===== config.mk =====
export PLATFORM = asap7
export DESIGN_NAME = minn_window_sum_mc_flat
export DESIGN_NICKNAME = d
export VERILOG_FILES = /design/src/rtl/minn_window_sum_mc_if.sv /design/src/rtl/minn_window_sum_mc.sv /design/src/flat_wrapper.sv
export SDC_FILE = /design/constraint.sdc
export NUM_CORES = 2
export LEC_CHECK = 0
export BUFFER_PORTS_ARGS = -buffer_cell BUFx2_ASAP7_75t_R
export CORE_MARGIN = 1.2
export CORE_UTILIZATION = 30
export CORNER = WC
export CTS_CLUSTER_SIZE = 24
export DETAILED_ROUTE_END_ITERATION = 16
export GPL_ROUTABILITY_DRIVEN = 0
export SKIP_LAST_GASP = 1
export SLEW_MARGIN = 40
export SYNTH_ARGS = -nofsm -noshare
export SYNTH_HDL_FRONTEND = slang
export SYNTH_SLANG_ARGS = --single-unit

===== constraint.sdc =====
# times in ps, capacitances in fF
create_clock -name clk -period 2310 [get_ports clk]
set_input_delay 462 -clock clk [delete_from_list [all_inputs] [get_ports clk]]
set_output_delay 462 -clock clk [all_outputs]
set_load 3 [all_outputs]

===== src/rtl/minn_window_sum_mc_if.sv =====
// Purpose: config, sample and result bundle for the multi-channel window sum.
// Latency: none, wires only; timing is owned by minn_window_sum_mc.
// Backpressure: none; the sample side has a strobe but no ready.
interface minn_window_sum_mc_if #(
  parameter int WIDTH     = 16,
  parameter int MAX_DEPTH = 64,
  parameter int CHANNELS  = 2
);
  localparam int DW = $clog2(MAX_DEPTH + 1);
  localparam int SW = WIDTH + DW;

  logic [DW-1:0]             cfg_depth;
  logic                      cfg_load;
  logic                      in_valid;
  logic [CHANNELS*WIDTH-1:0] sample_in;
  logic [CHANNELS*SW-1:0]    sum_out;
  logic                      out_valid;
  logic                      sum_valid;
  logic [DW-1:0]             fill_level;
  logic [DW-1:0]             depth_active;

  modport master (
    output cfg_depth, cfg_load, in_valid, sample_in,
    input  sum_out, out_valid, sum_valid, fill_level, depth_active
  );

  modport slave (
    input  cfg_depth, cfg_load, in_valid, sample_in,
    output sum_out, out_valid, sum_valid, fill_level, depth_active
  );
endinterface


===== src/rtl/minn_window_sum_mc.sv =====
// Purpose: per-lane sliding-window sum over the last N samples, N programmable at runtime.
// Latency: 1 cycle from an accepted sample to sum_out/out_valid.
// Backpressure: none; a sample is taken every cycle in_valid is high.
module minn_window_sum_mc #(
  parameter int WIDTH     = 16,
  parameter int MAX_DEPTH = 64,
  parameter int CHANNELS  = 2
) (
  input  logic                clk,
  input  logic                rst,
  minn_window_sum_mc_if.slave bus
);
  localparam int DW = $clog2(MAX_DEPTH + 1);
  localparam int SW = WIDTH + DW;
  localparam int PW = (MAX_DEPTH > 1) ? $clog2(MAX_DEPTH) : 1;

  // FILL: window not yet holding N samples, nothing to subtract.
  // RUN: window full, every new sample retires the oldest one.
  typedef enum logic {FILL, RUN} state_t;

  state_t                    state, state_nxt;
  logic [DW-1:0]             depth_q, depth_nxt;
  logic [DW-1:0]             fill_q, fill_nxt;
  logic [DW-1:0]             cfg_n;
  logic [PW-1:0]             wr_ptr, wr_ptr_nxt, wr_addr;
  logic [CHANNELS*SW-1:0]    sum_q, sum_nxt;
  logic                      out_valid_q;
  logic [CHANNELS*WIDTH-1:0] oldest;

  // Sample history; never cleared, stale words are masked by the FILL state.
  logic [WIDTH-1:0] mem [CHANNELS][MAX_DEPTH];

  function automatic logic [SW-1:0] sext(input logic [WIDTH-1:0] v);
    return {{DW{v[WIDTH-1]}}, v};
  endfunction

  // Clamp the requested window length into 1..MAX_DEPTH.
  always_comb begin
    cfg_n = bus.cfg_depth;
    if (bus.cfg_depth == '0) begin
      cfg_n = DW'(1);
    end else if (bus.cfg_depth > DW'(MAX_DEPTH)) begin
      cfg_n = DW'(MAX_DEPTH);
    end
  end

  // Oldest sample sits at the write pointer and is read before this cycle's overwrite.
  always_comb begin
    oldest = '0;
    for (int k = 0; k < CHANNELS; k++) begin
      oldest[k*WIDTH +: WIDTH] = mem[k][wr_ptr];
    end
  end

  // Next-state for FSM, window length, fill count and write pointer.
  always_comb begin
    state_nxt  = state;
    depth_nxt  = depth_q;
    fill_nxt   = fill_q;
    wr_ptr_nxt = wr_ptr;
    wr_addr    = wr_ptr;
    if (bus.cfg_load) begin
      // Restart; a coincident sample becomes the first of the new window.
      depth_nxt = cfg_n;
      wr_addr   = '0;
      if (bus.in_valid) begin
        fill_nxt   = DW'(1);
        wr_ptr_nxt = (cfg_n == DW'(1)) ? '0 : PW'(1);
        state_nxt  = (cfg_n == DW'(1)) ? RUN : FILL;
      end else begin
        fill_nxt   = '0;
        wr_ptr_nxt = '0;
        state_nxt  = FILL;
      end
    end else if (bus.in_valid) begin
      // Pointer wraps at N-1, not at the end of storage.
      wr_ptr_nxt = (DW'(wr_ptr) == depth_q - DW'(1)) ? '0 : wr_ptr + PW'(1);
      if (state == FILL) begin
        fill_nxt = fill_q + DW'(1);
        if (fill_q + DW'(1) == depth_q) begin
          state_nxt = RUN;
        end
      end
    end
  end

  // Per-lane running sum: add the new sample, retire the oldest once the window is full.
  always_comb begin
    sum_nxt = sum_q;
    for (int k = 0; k < CHANNELS; k++) begin
      if (bus.cfg_load) begin
        sum_nxt[k*SW +: SW] = bus.in_valid ? sext(bus.sample_in[k*WIDTH +: WIDTH]) : '0;
      end else if (bus.in_valid) begin
        sum_nxt[k*SW +: SW] = sum_q[k*SW +: SW]
                            + sext(bus.sample_in[k*WIDTH +: WIDTH])
                            - ((state == RUN) ? sext(oldest[k*WIDTH +: WIDTH]) : '0);
      end
    end
  end

  // FSM state register.
  always_ff @(posedge clk) begin
    if (rst) begin
      state <= FILL;
    end else begin
      state <= state_nxt;
    end
  end

  // Datapath and control registers; reset leaves the window at MAX_DEPTH.
  always_ff @(posedge clk) begin
    if (rst) begin
      depth_q     <= DW'(MAX_DEPTH);
      fill_q      <= '0;
      wr_ptr      <= '0;
      sum_q       <= '0;
      out_valid_q <= 1'b0;
    end else begin
      depth_q     <= depth_nxt;
      fill_q      <= fill_nxt;
      wr_ptr      <= wr_ptr_nxt;
      sum_q       <= sum_nxt;
      out_valid_q <= bus.in_valid;
    end
  end

  // Sample storage write, shared address across lanes.
  always_ff @(posedge clk) begin
    if (!rst && bus.in_valid) begin
      for (int k = 0; k < CHANNELS; k++) begin
        mem[k][wr_addr] <= bus.sample_in[k*WIDTH +: WIDTH];
      end
    end
  end

  assign bus.sum_out      = sum_q;
  assign bus.out_valid    = out_valid_q;
  assign bus.sum_valid    = (state == RUN);
  assign bus.fill_level   = fill_q;
  assign bus.depth_active = depth_q;
endmodule


===== src/flat_wrapper.sv =====
// flat-port wrapper written by rule: the top's interface ports become plain ports
module minn_window_sum_mc_flat 
#(
  parameter int WIDTH     = 16,
  parameter int MAX_DEPTH = 64,
  parameter int CHANNELS  = 2
)
  (clk, rst, bus_cfg_depth, bus_cfg_load, bus_in_valid, bus_sample_in, bus_sum_out, bus_out_valid, bus_sum_valid, bus_fill_level, bus_depth_active);
  minn_window_sum_mc_if #(.WIDTH(WIDTH), .MAX_DEPTH(MAX_DEPTH), .CHANNELS(CHANNELS)) bus_i ();
  input  logic clk;
  input  logic rst;
  input wire logic [$bits(bus_i.cfg_depth)-1:0] bus_cfg_depth;
  input wire logic [$bits(bus_i.cfg_load)-1:0] bus_cfg_load;
  input wire logic [$bits(bus_i.in_valid)-1:0] bus_in_valid;
  input wire logic [$bits(bus_i.sample_in)-1:0] bus_sample_in;
  output wire logic [$bits(bus_i.sum_out)-1:0] bus_sum_out;
  output wire logic [$bits(bus_i.out_valid)-1:0] bus_out_valid;
  output wire logic [$bits(bus_i.sum_valid)-1:0] bus_sum_valid;
  output wire logic [$bits(bus_i.fill_level)-1:0] bus_fill_level;
  output wire logic [$bits(bus_i.depth_active)-1:0] bus_depth_active;
  assign bus_i.cfg_depth = bus_cfg_depth;
  assign bus_i.cfg_load = bus_cfg_load;
  assign bus_i.in_valid = bus_in_valid;
  assign bus_i.sample_in = bus_sample_in;
  assign bus_sum_out = bus_i.sum_out;
  assign bus_out_valid = bus_i.out_valid;
  assign bus_sum_valid = bus_i.sum_valid;
  assign bus_fill_level = bus_i.fill_level;
  assign bus_depth_active = bus_i.depth_active;
  minn_window_sum_mc #(.WIDTH(WIDTH), .MAX_DEPTH(MAX_DEPTH), .CHANNELS(CHANNELS)) u_core (.clk(clk), .rst(rst), .bus(bus_i));
endmodule

===== asap7_excerpts/config.mk =====
# Some lines of asap7/config.mk
# The design's config.mk overrides what is set with ?=.
export DONT_USE_CELLS          = *x1p*_ASAP7* *xp*_ASAP7*
export DONT_USE_CELLS          += SDF* ICG*
export IO_PLACER_H             ?= M4
export IO_PLACER_V             ?= M5
export MIN_ROUTING_LAYER       ?= M2
export MIN_CLK_ROUTING_LAYER   ?= M4
export MAX_ROUTING_LAYER       ?= M7

===== asap7_excerpts/tech.lef =====
# Some lines of asap7/lef/asap7_tech_1x_201209.lef
LAYER M2
  TYPE ROUTING ;
  DIRECTION HORIZONTAL ;
  WIDTH 0.018 ;
  PITCH 0.045 0.036 ;
END M2
LAYER M3
  TYPE ROUTING ;
  DIRECTION VERTICAL ;
  PITCH 0.036 ;
  WIDTH 0.018 ;
END M3
LAYER M4
  TYPE ROUTING ;
  DIRECTION HORIZONTAL ;
  PITCH 0.048 ;
  WIDTH 0.024 ;
END M4
LAYER M5
  TYPE ROUTING ;
  DIRECTION VERTICAL ;
  PITCH 0.048 ;
  WIDTH 0.024 ;
END M5
LAYER M6
  TYPE ROUTING ;
  DIRECTION HORIZONTAL ;
  PITCH 0.064 ;
  WIDTH 0.032 ;
END M6
LAYER M7
  TYPE ROUTING ;
  DIRECTION VERTICAL ;
  PITCH 0.064 ;
  WIDTH 0.032 ;
  TYPE ROUTING ;
  DIRECTION VERTICAL ;
END M7
# Some lines of asap7/lef/asap7sc7p5t_28_R_1x_220121a.lef
SITE asap7sc7p5t
  CLASS CORE ;
  SIZE 0.054 BY 0.270 ;
END asap7sc7p5t

===== asap7_excerpts/setRC.tcl =====
# Some lines of asap7/setRC.tcl
# kohm/um and fF/um, for estimates until the routed wires are extracted.
set_layer_rc -layer M2 -resistance 4.62311E-02 -capacitance 1.84542E-01
set_layer_rc -layer M3 -resistance 3.63251E-02 -capacitance 1.53955E-01
set_layer_rc -layer M4 -resistance 2.03083E-02 -capacitance 1.89434E-01
set_layer_rc -layer M5 -resistance 1.93005E-02 -capacitance 1.71593E-01
set_layer_rc -layer M6 -resistance 1.18619E-02 -capacitance 1.76146E-01
set_layer_rc -layer M7 -resistance 1.25311E-02 -capacitance 1.47030E-01
set_wire_rc -signal -resistance 3.23151E-02 -capacitance 1.73323E-01
set_wire_rc -clock -resistance 5.13971E-02 -capacitance 1.44549E-01

===== asap7_excerpts/cells.lib =====
/* An excerpt, not the whole library; the values are those that the flow read. Cells: for some kinds
   of gate, the type with the most total area after synthesis. Some cells of the worst setup path
   after layout are included. Some of that path's arcs have their delay table, in full. The other
   tables are samples, cut to their first index points. All files have the units and conditions of
   the first. Everything else is left out. */
/* asap7/lib/NLDM/asap7sc7p5t_AO_RVT_SS_nldm_211120.lib.gz */
library (asap7sc7p5t_AO_RVT_SS_nldm_211120) {
  delay_model : table_lookup;
  capacitive_load_unit (1,ff);
  leakage_power_unit : "1pW";
  time_unit : "1ps";
  voltage_unit : "1V";
  nom_temperature : 100;
  nom_voltage : 0.63;
  operating_conditions (PVT_0P63V_100C) {
    process : 1;
    temperature : 100;
    voltage : 0.63;
  }
  cell (AO21x1_ASAP7_75t_R) {
    area : 0.08748;
    leakage_power () {
      value : 1595.57;
    }
    pin (Y) {
      direction : output;
      function : "(A1 * A2) + (B)";
    }
    pin (A1) {
      direction : input;
      capacitance : 0.514506;
      rise_capacitance : 0.514506;
      fall_capacitance : 0.50706;
    }
    pin (A2) {
      direction : input;
      capacitance : 0.528252;
      rise_capacitance : 0.528014;
      fall_capacitance : 0.528252;
    }
    pin (B) {
      direction : input;
      capacitance : 0.529141;
      rise_capacitance : 0.525341;
      fall_capacitance : 0.529141;
    }
  }
}
/* asap7/lib/NLDM/asap7sc7p5t_SEQ_RVT_SS_nldm_220123.lib */
library (asap7sc7p5t_SEQ_RVT_SS_nldm_220123) {
  lu_table_template (delay_template_7x7) {
    variable_1 : input_net_transition;
    variable_2 : total_output_net_capacitance;
  }
  power_lut_template (passive_power_template_7x1) {
    variable_1 : input_transition_time;
  }
  cell (DFFHQNx1_ASAP7_75t_R) {
    area : 0.2916;
    leakage_power () {
      value : 3148.24;
    }
    pin (QN) {
      direction : output;
      function : "IQN";
    }
    pin (CLK) {
      direction : input;
      capacitance : 0.446638;
      rise_capacitance : 0.446567;
      fall_capacitance : 0.446638;
      internal_power () {
        when : "(!D * !QN)";
        fall_power (passive_power_template_7x1) {
          index_1 ("5, 10, 20");
          values ( \
            "0.451302, 0.449199, 0.445102" \
          );
        }
      }
    }
    pin (D) {
      direction : input;
      capacitance : 0.524726;
      rise_capacitance : 0.524726;
      fall_capacitance : 0.518657;
    }
    ff (IQN,IQNN) {
      clocked_on : "CLK";
      next_state : "!D";
    }
  }
  cell (DFFHQNx3_ASAP7_75t_R) {
    area : 0.32076;
    pin (QN) {
      direction : output;
      function : "IQN";
      timing () {
        related_pin : "CLK";
        timing_sense : non_unate;
        timing_type : rising_edge;
        cell_fall (delay_template_7x7) {
          index_1 ("5, 10, 20, 40, 80, 160, 320");
          index_2 ("1.44, 2.88, 5.76, 11.52, 23.04, 46.08, 92.16");
          values ( \
            "101.417, 109.181, 121.636, 140.162, 167.208, 211.193, 289.426", \
            "103.338, 111.086, 123.555, 142.097, 169.209, 213.121, 291.38", \
            "106.925, 114.678, 127.128, 145.661, 172.727, 216.691, 294.949", \
            "113.859, 121.628, 134.066, 152.595, 179.669, 223.633, 301.893", \
            "124.55, 132.312, 144.758, 163.283, 190.325, 234.322, 312.585", \
            "139.535, 147.334, 159.775, 178.304, 205.346, 249.353, 327.616", \
            "160.321, 168.084, 180.547, 199.075, 226.13, 270.046, 348.382" \
          );
        }
      }
    }
    pin (CLK) {
      direction : input;
      capacitance : 0.447474;
      rise_capacitance : 0.447474;
      fall_capacitance : 0.446853;
    }
    pin (D) {
      direction : input;
      capacitance : 0.52504;
      rise_capacitance : 0.52504;
      fall_capacitance : 0.518945;
    }
    ff (IQN,IQNN) {
      clocked_on : "CLK";
      next_state : "!D";
    }
  }
}
/* asap7/lib/NLDM/asap7sc7p5t_SIMPLE_RVT_SS_nldm_211120.lib.gz */
library (asap7sc7p5t_SIMPLE_RVT_SS_nldm_211120) {
  lu_table_template (delay_template_7x7_x1) {
    variable_1 : input_net_transition;
    variable_2 : total_output_net_capacitance;
  }
  cell (NOR2x1_ASAP7_75t_R) {
    area : 0.08748;
    leakage_power () {
      value : 1352.53;
    }
    pin (Y) {
      direction : output;
      function : "(!A * !B)";
    }
    pin (A) {
      direction : input;
      capacitance : 0.940205;
      rise_capacitance : 0.913092;
      fall_capacitance : 0.940205;
    }
    pin (B) {
      direction : input;
      capacitance : 0.955654;
      rise_capacitance : 0.955654;
      fall_capacitance : 0.953931;
    }
  }
  cell (OR3x1_ASAP7_75t_R) {
    area : 0.08748;
    pin (Y) {
      direction : output;
      function : "(A) + (B) + (C)";
      timing () {
        related_pin : "B";
        timing_sense : positive_unate;
        timing_type : combinational;
        cell_rise (delay_template_7x7_x1) {
          index_1 ("5, 10, 20, 40, 80, 160, 320");
          index_2 ("0.72, 1.44, 2.88, 5.76, 11.52, 23.04, 46.08");
          values ( \
            "19.8932, 24.8059, 34.2195, 52.7341, 89.5869, 163.172, 310.237", \
            "21.7211, 26.6396, 36.0618, 54.5855, 91.4299, 165.025, 312.091", \
            "25.2078, 30.1148, 39.5454, 58.0915, 94.9967, 168.603, 315.676", \
            "31.0905, 36.0823, 45.5107, 64.0723, 100.959, 174.564, 321.65", \
            "38.9931, 43.9924, 53.4886, 72.1507, 109.095, 182.696, 329.793", \
            "49.6791, 54.8509, 64.3752, 82.9802, 120.016, 193.734, 340.857", \
            "63.4754, 69.2172, 78.9848, 97.4366, 134.299, 208.083, 355.273" \
          );
        }
      }
    }
    pin (A) {
      direction : input;
      capacitance : 0.549179;
      rise_capacitance : 0.549179;
      fall_capacitance : 0.548439;
    }
    pin (B) {
      direction : input;
      capacitance : 0.510903;
      rise_capacitance : 0.504309;
      fall_capacitance : 0.510903;
    }
    pin (C) {
      direction : input;
      capacitance : 0.511424;
      rise_capacitance : 0.50249;
      fall_capacitance : 0.511424;
    }
  }
}

# Cells and area after synthesis, for the excerpt's cell types
# synth_cells_by_type
cell_type,count,area_um2
DFFHQNx1,2116,617.026
AO21x1,2616,228.848
NOR2x1,2102,183.883
OR3x1,357,31.230
other types (40),3570,356.700
all cells,10761,1417.686

# Slew, load and delay along the final worst setup path
# Extracted parasitics: loads include the wires, and delays are computed at the effective capacitance, not at the whole load.
# layout_launch
path_kind,flip-flop to flip-flop
launch_clk_at_ps,153.4
# layout_arcs
cell_type,arc,edges,wire_delay_in_ps,input_transition_ps,fanout,load_fF,cell_delay_ps,t_out_ps
DFFHQNx3,CLK to QN,rise to fall,0.0,21.7,6,8.44,135.7,289.1
BUFx10,A to Y,fall to fall,1.6,76.7,16,14.49,60.5,351.2
BUFx5,A to Y,fall to fall,3.5,33.5,55,42.15,71.1,425.8
BUFx5,A to Y,fall to fall,1.8,110.1,4,4.82,69.0,496.6
BUFx16f,A to Y,fall to fall,0.4,25.2,29,25.03,36.9,533.8
BUFx5,A to Y,fall to fall,9.2,41.6,24,18.20,61.7,604.7
BUFx12,A to Y,fall to fall,4.0,54.4,18,15.03,56.7,665.4
BUFx16f,A to Y,fall to fall,6.3,35.9,31,23.38,41.9,713.5
AND2x2,A to Y,fall to fall,9.9,42.2,1,0.61,40.2,763.7
AO21x1,B to Y,fall to fall,0.0,11.9,1,0.57,32.0,795.7
OA22x2,B1 to Y,fall to fall,0.0,14.5,1,0.51,38.3,834.1
OA211x2,B to Y,fall to fall,0.0,18.6,1,0.60,53.5,887.6
[... 7 more ...],--,--,--,--,--,--,--,--
BUFx2,A to Y,fall to fall,0.1,18.2,2,1.79,33.4,1272.0
BUFx2,A to Y,fall to fall,0.1,16.8,1,1.24,31.1,1303.2
OAI22x1,A2 to Y,fall to rise,0.1,13.8,1,0.65,17.5,1320.8
AO21x1,B to Y,rise to rise,0.1,58.7,2,2.39,45.5,1366.3
AO31x2,A2 to Y,rise to rise,0.3,41.4,2,1.91,41.0,1407.7
NAND2x1,A to Y,rise to fall,0.3,24.0,1,0.59,14.7,1422.7
AO32x1,A1 to Y,fall to fall,0.0,14.6,3,3.24,58.1,1480.9
OAI21x1,A2 to Y,fall to rise,0.7,46.8,3,3.86,45.4,1527.0
AOI21x1,A1 to Y,rise to fall,0.7,70.0,1,0.83,26.9,1554.5
XNOR2x2,B to Y,fall to rise,0.1,28.5,2,1.65,49.9,1604.5
AND5x1,E to Y,rise to rise,0.2,22.2,1,0.54,61.0,1665.6
OR3x1,B to Y,rise to rise,0.0,25.8,1,0.67,26.6,1692.2
# layout_capture
arrival_ps,1692.3
required_time_ps,2433.9
setup_slack_ps,741.6

==> metrics.txt <==
Clock Latency Late Sink=around 160 ps; HP Class=reg2reg; async set or reset register ratio after synthesis=0%; Max-Cap Viols=0; WP buf/inv=10; RSZ-0062 raised after global routing=false; post-synth top area share=43.52%; Synth area leader=DFFHQNx1; Synth Flop Type=DFFHQNx1; Setup crit end kind=register; detailed router's first-iteration violation count=2329; WL per Instance=3.426 um; share of layout cells above drive strength 1=26.39%; Tightest Pin Transition=218.7 ps; Clock Path Buffers=3; Initial Utilization=30.10%; Post-synth top cells=AO21x1 (2616), DFFHQNx1 (2116), NOR2x1 (2102); crit path DAT=1692 ps; Largest delay share family, worst path=buffers and inverters; register area share after synthesis=43.52%; pre-CTS setup slack=694.2 ps; Power Density=1261 nW/um2; detailed placement HPWL=23680 um; origin of the worst setup path=u_core.wr_ptr[1]; DR vias/cell=8.705; Post-CTS Resized=0; WP depth=29; via count=98580; placed cells=10940; root buf cell=BUFx16f; CTS tree=built; Slowest-stage cell, CP=DFFHQNx3; WHS=103.2 ps; Achievable Freq=637.6 MHz; global route overflow=0; Worst Reg-to-Reg Cells=29; Synth Instances=10760; R2R Setup Slk=742 ps; # IOs=approximately 110; fin cells=about 11000; number of core rows=between 200 and 300; DRC viols=0; diodes inserted=0; final hold violation count=0; final setup fails=0; worst setup margin=741.6 ps; Max stage delay on crit path=136 ps; Net Count, Synth=~11000; vias in the first global route=a little over 80000; Crit Reg-Reg Startpoint=u_core.wr_ptr[1]; Die Height=71.14 um; worst reg2reg endpoint=u_core.bus.sum_out[45]; Horiz. Die Dim=between 70 and 80 um; first-pass GRT wire length=54500 um; Clock transition at path regs=24 ps; Sink Count=~2100; Tmin final=1568 ps; Unique masters post-synth=between 40 and 50; drt pass-1 iters=6; Pins Over Slew Limit=0; hold buffers post-CTS=0; Nets=10540; Total GRT Usage=8.770%; cts bufs inserted=118; final worst path period share=67.90%; H-Tree Depth=3; Final ANT Viol Nets=0; Final Power=between 1.5 and 2 mW; synthesized area=1418 um2; Max Clock Skew=20.04 ps; die area=5061 um2; I/O Buffers=between 100 and 150; Syn. warnings=1; Area growth syn-to-layout=8.006%; flops & latches, synth=2116; Worst Setup EP=u_core.bus.sum_out[45]; peak supply drop=0.0008691 V; Worst slew margin=between 30% and 40%; Avg Synthesized Cell Area=0.1317 um2; top cells by area, synth=DFFHQNx1 (44%), AO21x1 (16%), NOR2x1 (13%); CP Class=reg2reg; CP startpoint kind=register; worst hold start=u_core.mem[0][1191]; setup TNS=0 ps; most common cell in the netlist=AO21x1; final wirelength=38790 um; crit-path max FO=55; Core Box Area=4711 um2; largest net degree at the start of global routing=85; status=finished clean; Post-CTS Setup Bufs=0; LEAKAGE=22510 nW; WP data required=around 2400 ps
## power by group
part / leakage, nW / switching (mW) / total (mW) / internal [mW]
Combinational: 14000 / 0.0969 / 0.217 / 0.106
Sequential: 7020 / 0.00876 / 0.889 / 0.873
Clock: 1520 / 0.311 / 0.825 / 0.512
Total: 22500 / 0.416 / 1.93 / 1.49
## layout by cell type (no fill, tap or decap), drive strengths merged, types with 24 or more instances in the layout
| cell | instances |
|---|---|
| NOR2 | 2102 |
| XOR2 | 47 |
| DFFHQN | 2116 |
| OA22 | 458 |
| OAI21 | 44 |
| OA21 | 89 |
| FA | 44 |
| OA211 | 516 |
| AND2 | 584 |
| BUF | 905 |
| OR2 | 29 |
| AO21 | 2616 |
| XNOR2 | 52 |
| AND3 | 183 |
| MAJ | 56 |
| AO32 | 24 |
| OR3 | 357 |
| NAND2 | 67 |
| INV | 161 |
## tightest hold or removal path, stage by stage (launching register included)
cell and delay (ps):
DFFHQNx1 78, NOR2x1 20, AO21x1 26
## cell families after synthesis
group | count (synthesis) | synth area share, %
compound gates | 3816 | 27.07
xor+xnor | 99 | 1.125
fa+ha+maj | 100 | 1.152
buf+inv | 1269 | 6.315
flops | 2116 | 43.52
simple gates | 3361 | 20.82
## per-stage QoR
step	cell area (um2)	utilization (%)
6_report	1531	32.50
5_1_grt	1531	32.50
4_1_cts	1498	31.80
3_5_place_dp	1428	30.32
3_3_place_gp	1386	29.42
2_1_floorplan	1418	-
## state kept, by name, summed over array words and instances (netlist names)
name                     count
u_core.bus.sum_out          46
u_core.bus.fill_level        7
u_core.bus.depth_active      7
u_core.bus.sum_valid         1
u_core.wr_ptr                6
u_core.bus.out_valid         1
u_core.mem                2048
## layer usage
metal  wire [um]  up-vias  GRT usage [%]
M4          4092      348          1.802
M7             0        -              0
M3         18290     5859          17.78
M1             -    36000              -
M6             0        0              0
M2         15970    56370          22.09
M5           436        0         0.8037
## worst min path at each step
stage / end / slack (ps) / cells past startpoint
CTS: u_core.mem[0][1510] / 104 / 2
global route: u_core.mem[0][1000] / 105 / 2
detailed placement: u_core.mem[0][1510] / 102 / 2
finish: u_core.mem[0][1191] / 103 / 2
floorplan: u_core.bus.sum_out[27] / 101 / 2
global placement: u_core.bus.sum_out[27] / 104 / 2
## final cells by class
| cell class | instances | area [um2] |
|---|---|---|
| inverters | 140 | 6.590 |
| clock inverters | 23 | 2.435 |
| multi-input cells | 7376 | 711.1 |
| fillers | 20410 | 3179 |
| clock buffers | 201 | 67.32 |
| flip-flops and latches | 2116 | 617.2 |
| well taps | 764 | 22.28 |
| repair buffers | 704 | 104.2 |
Note: power is estimated with default switching activity, not from simulation.
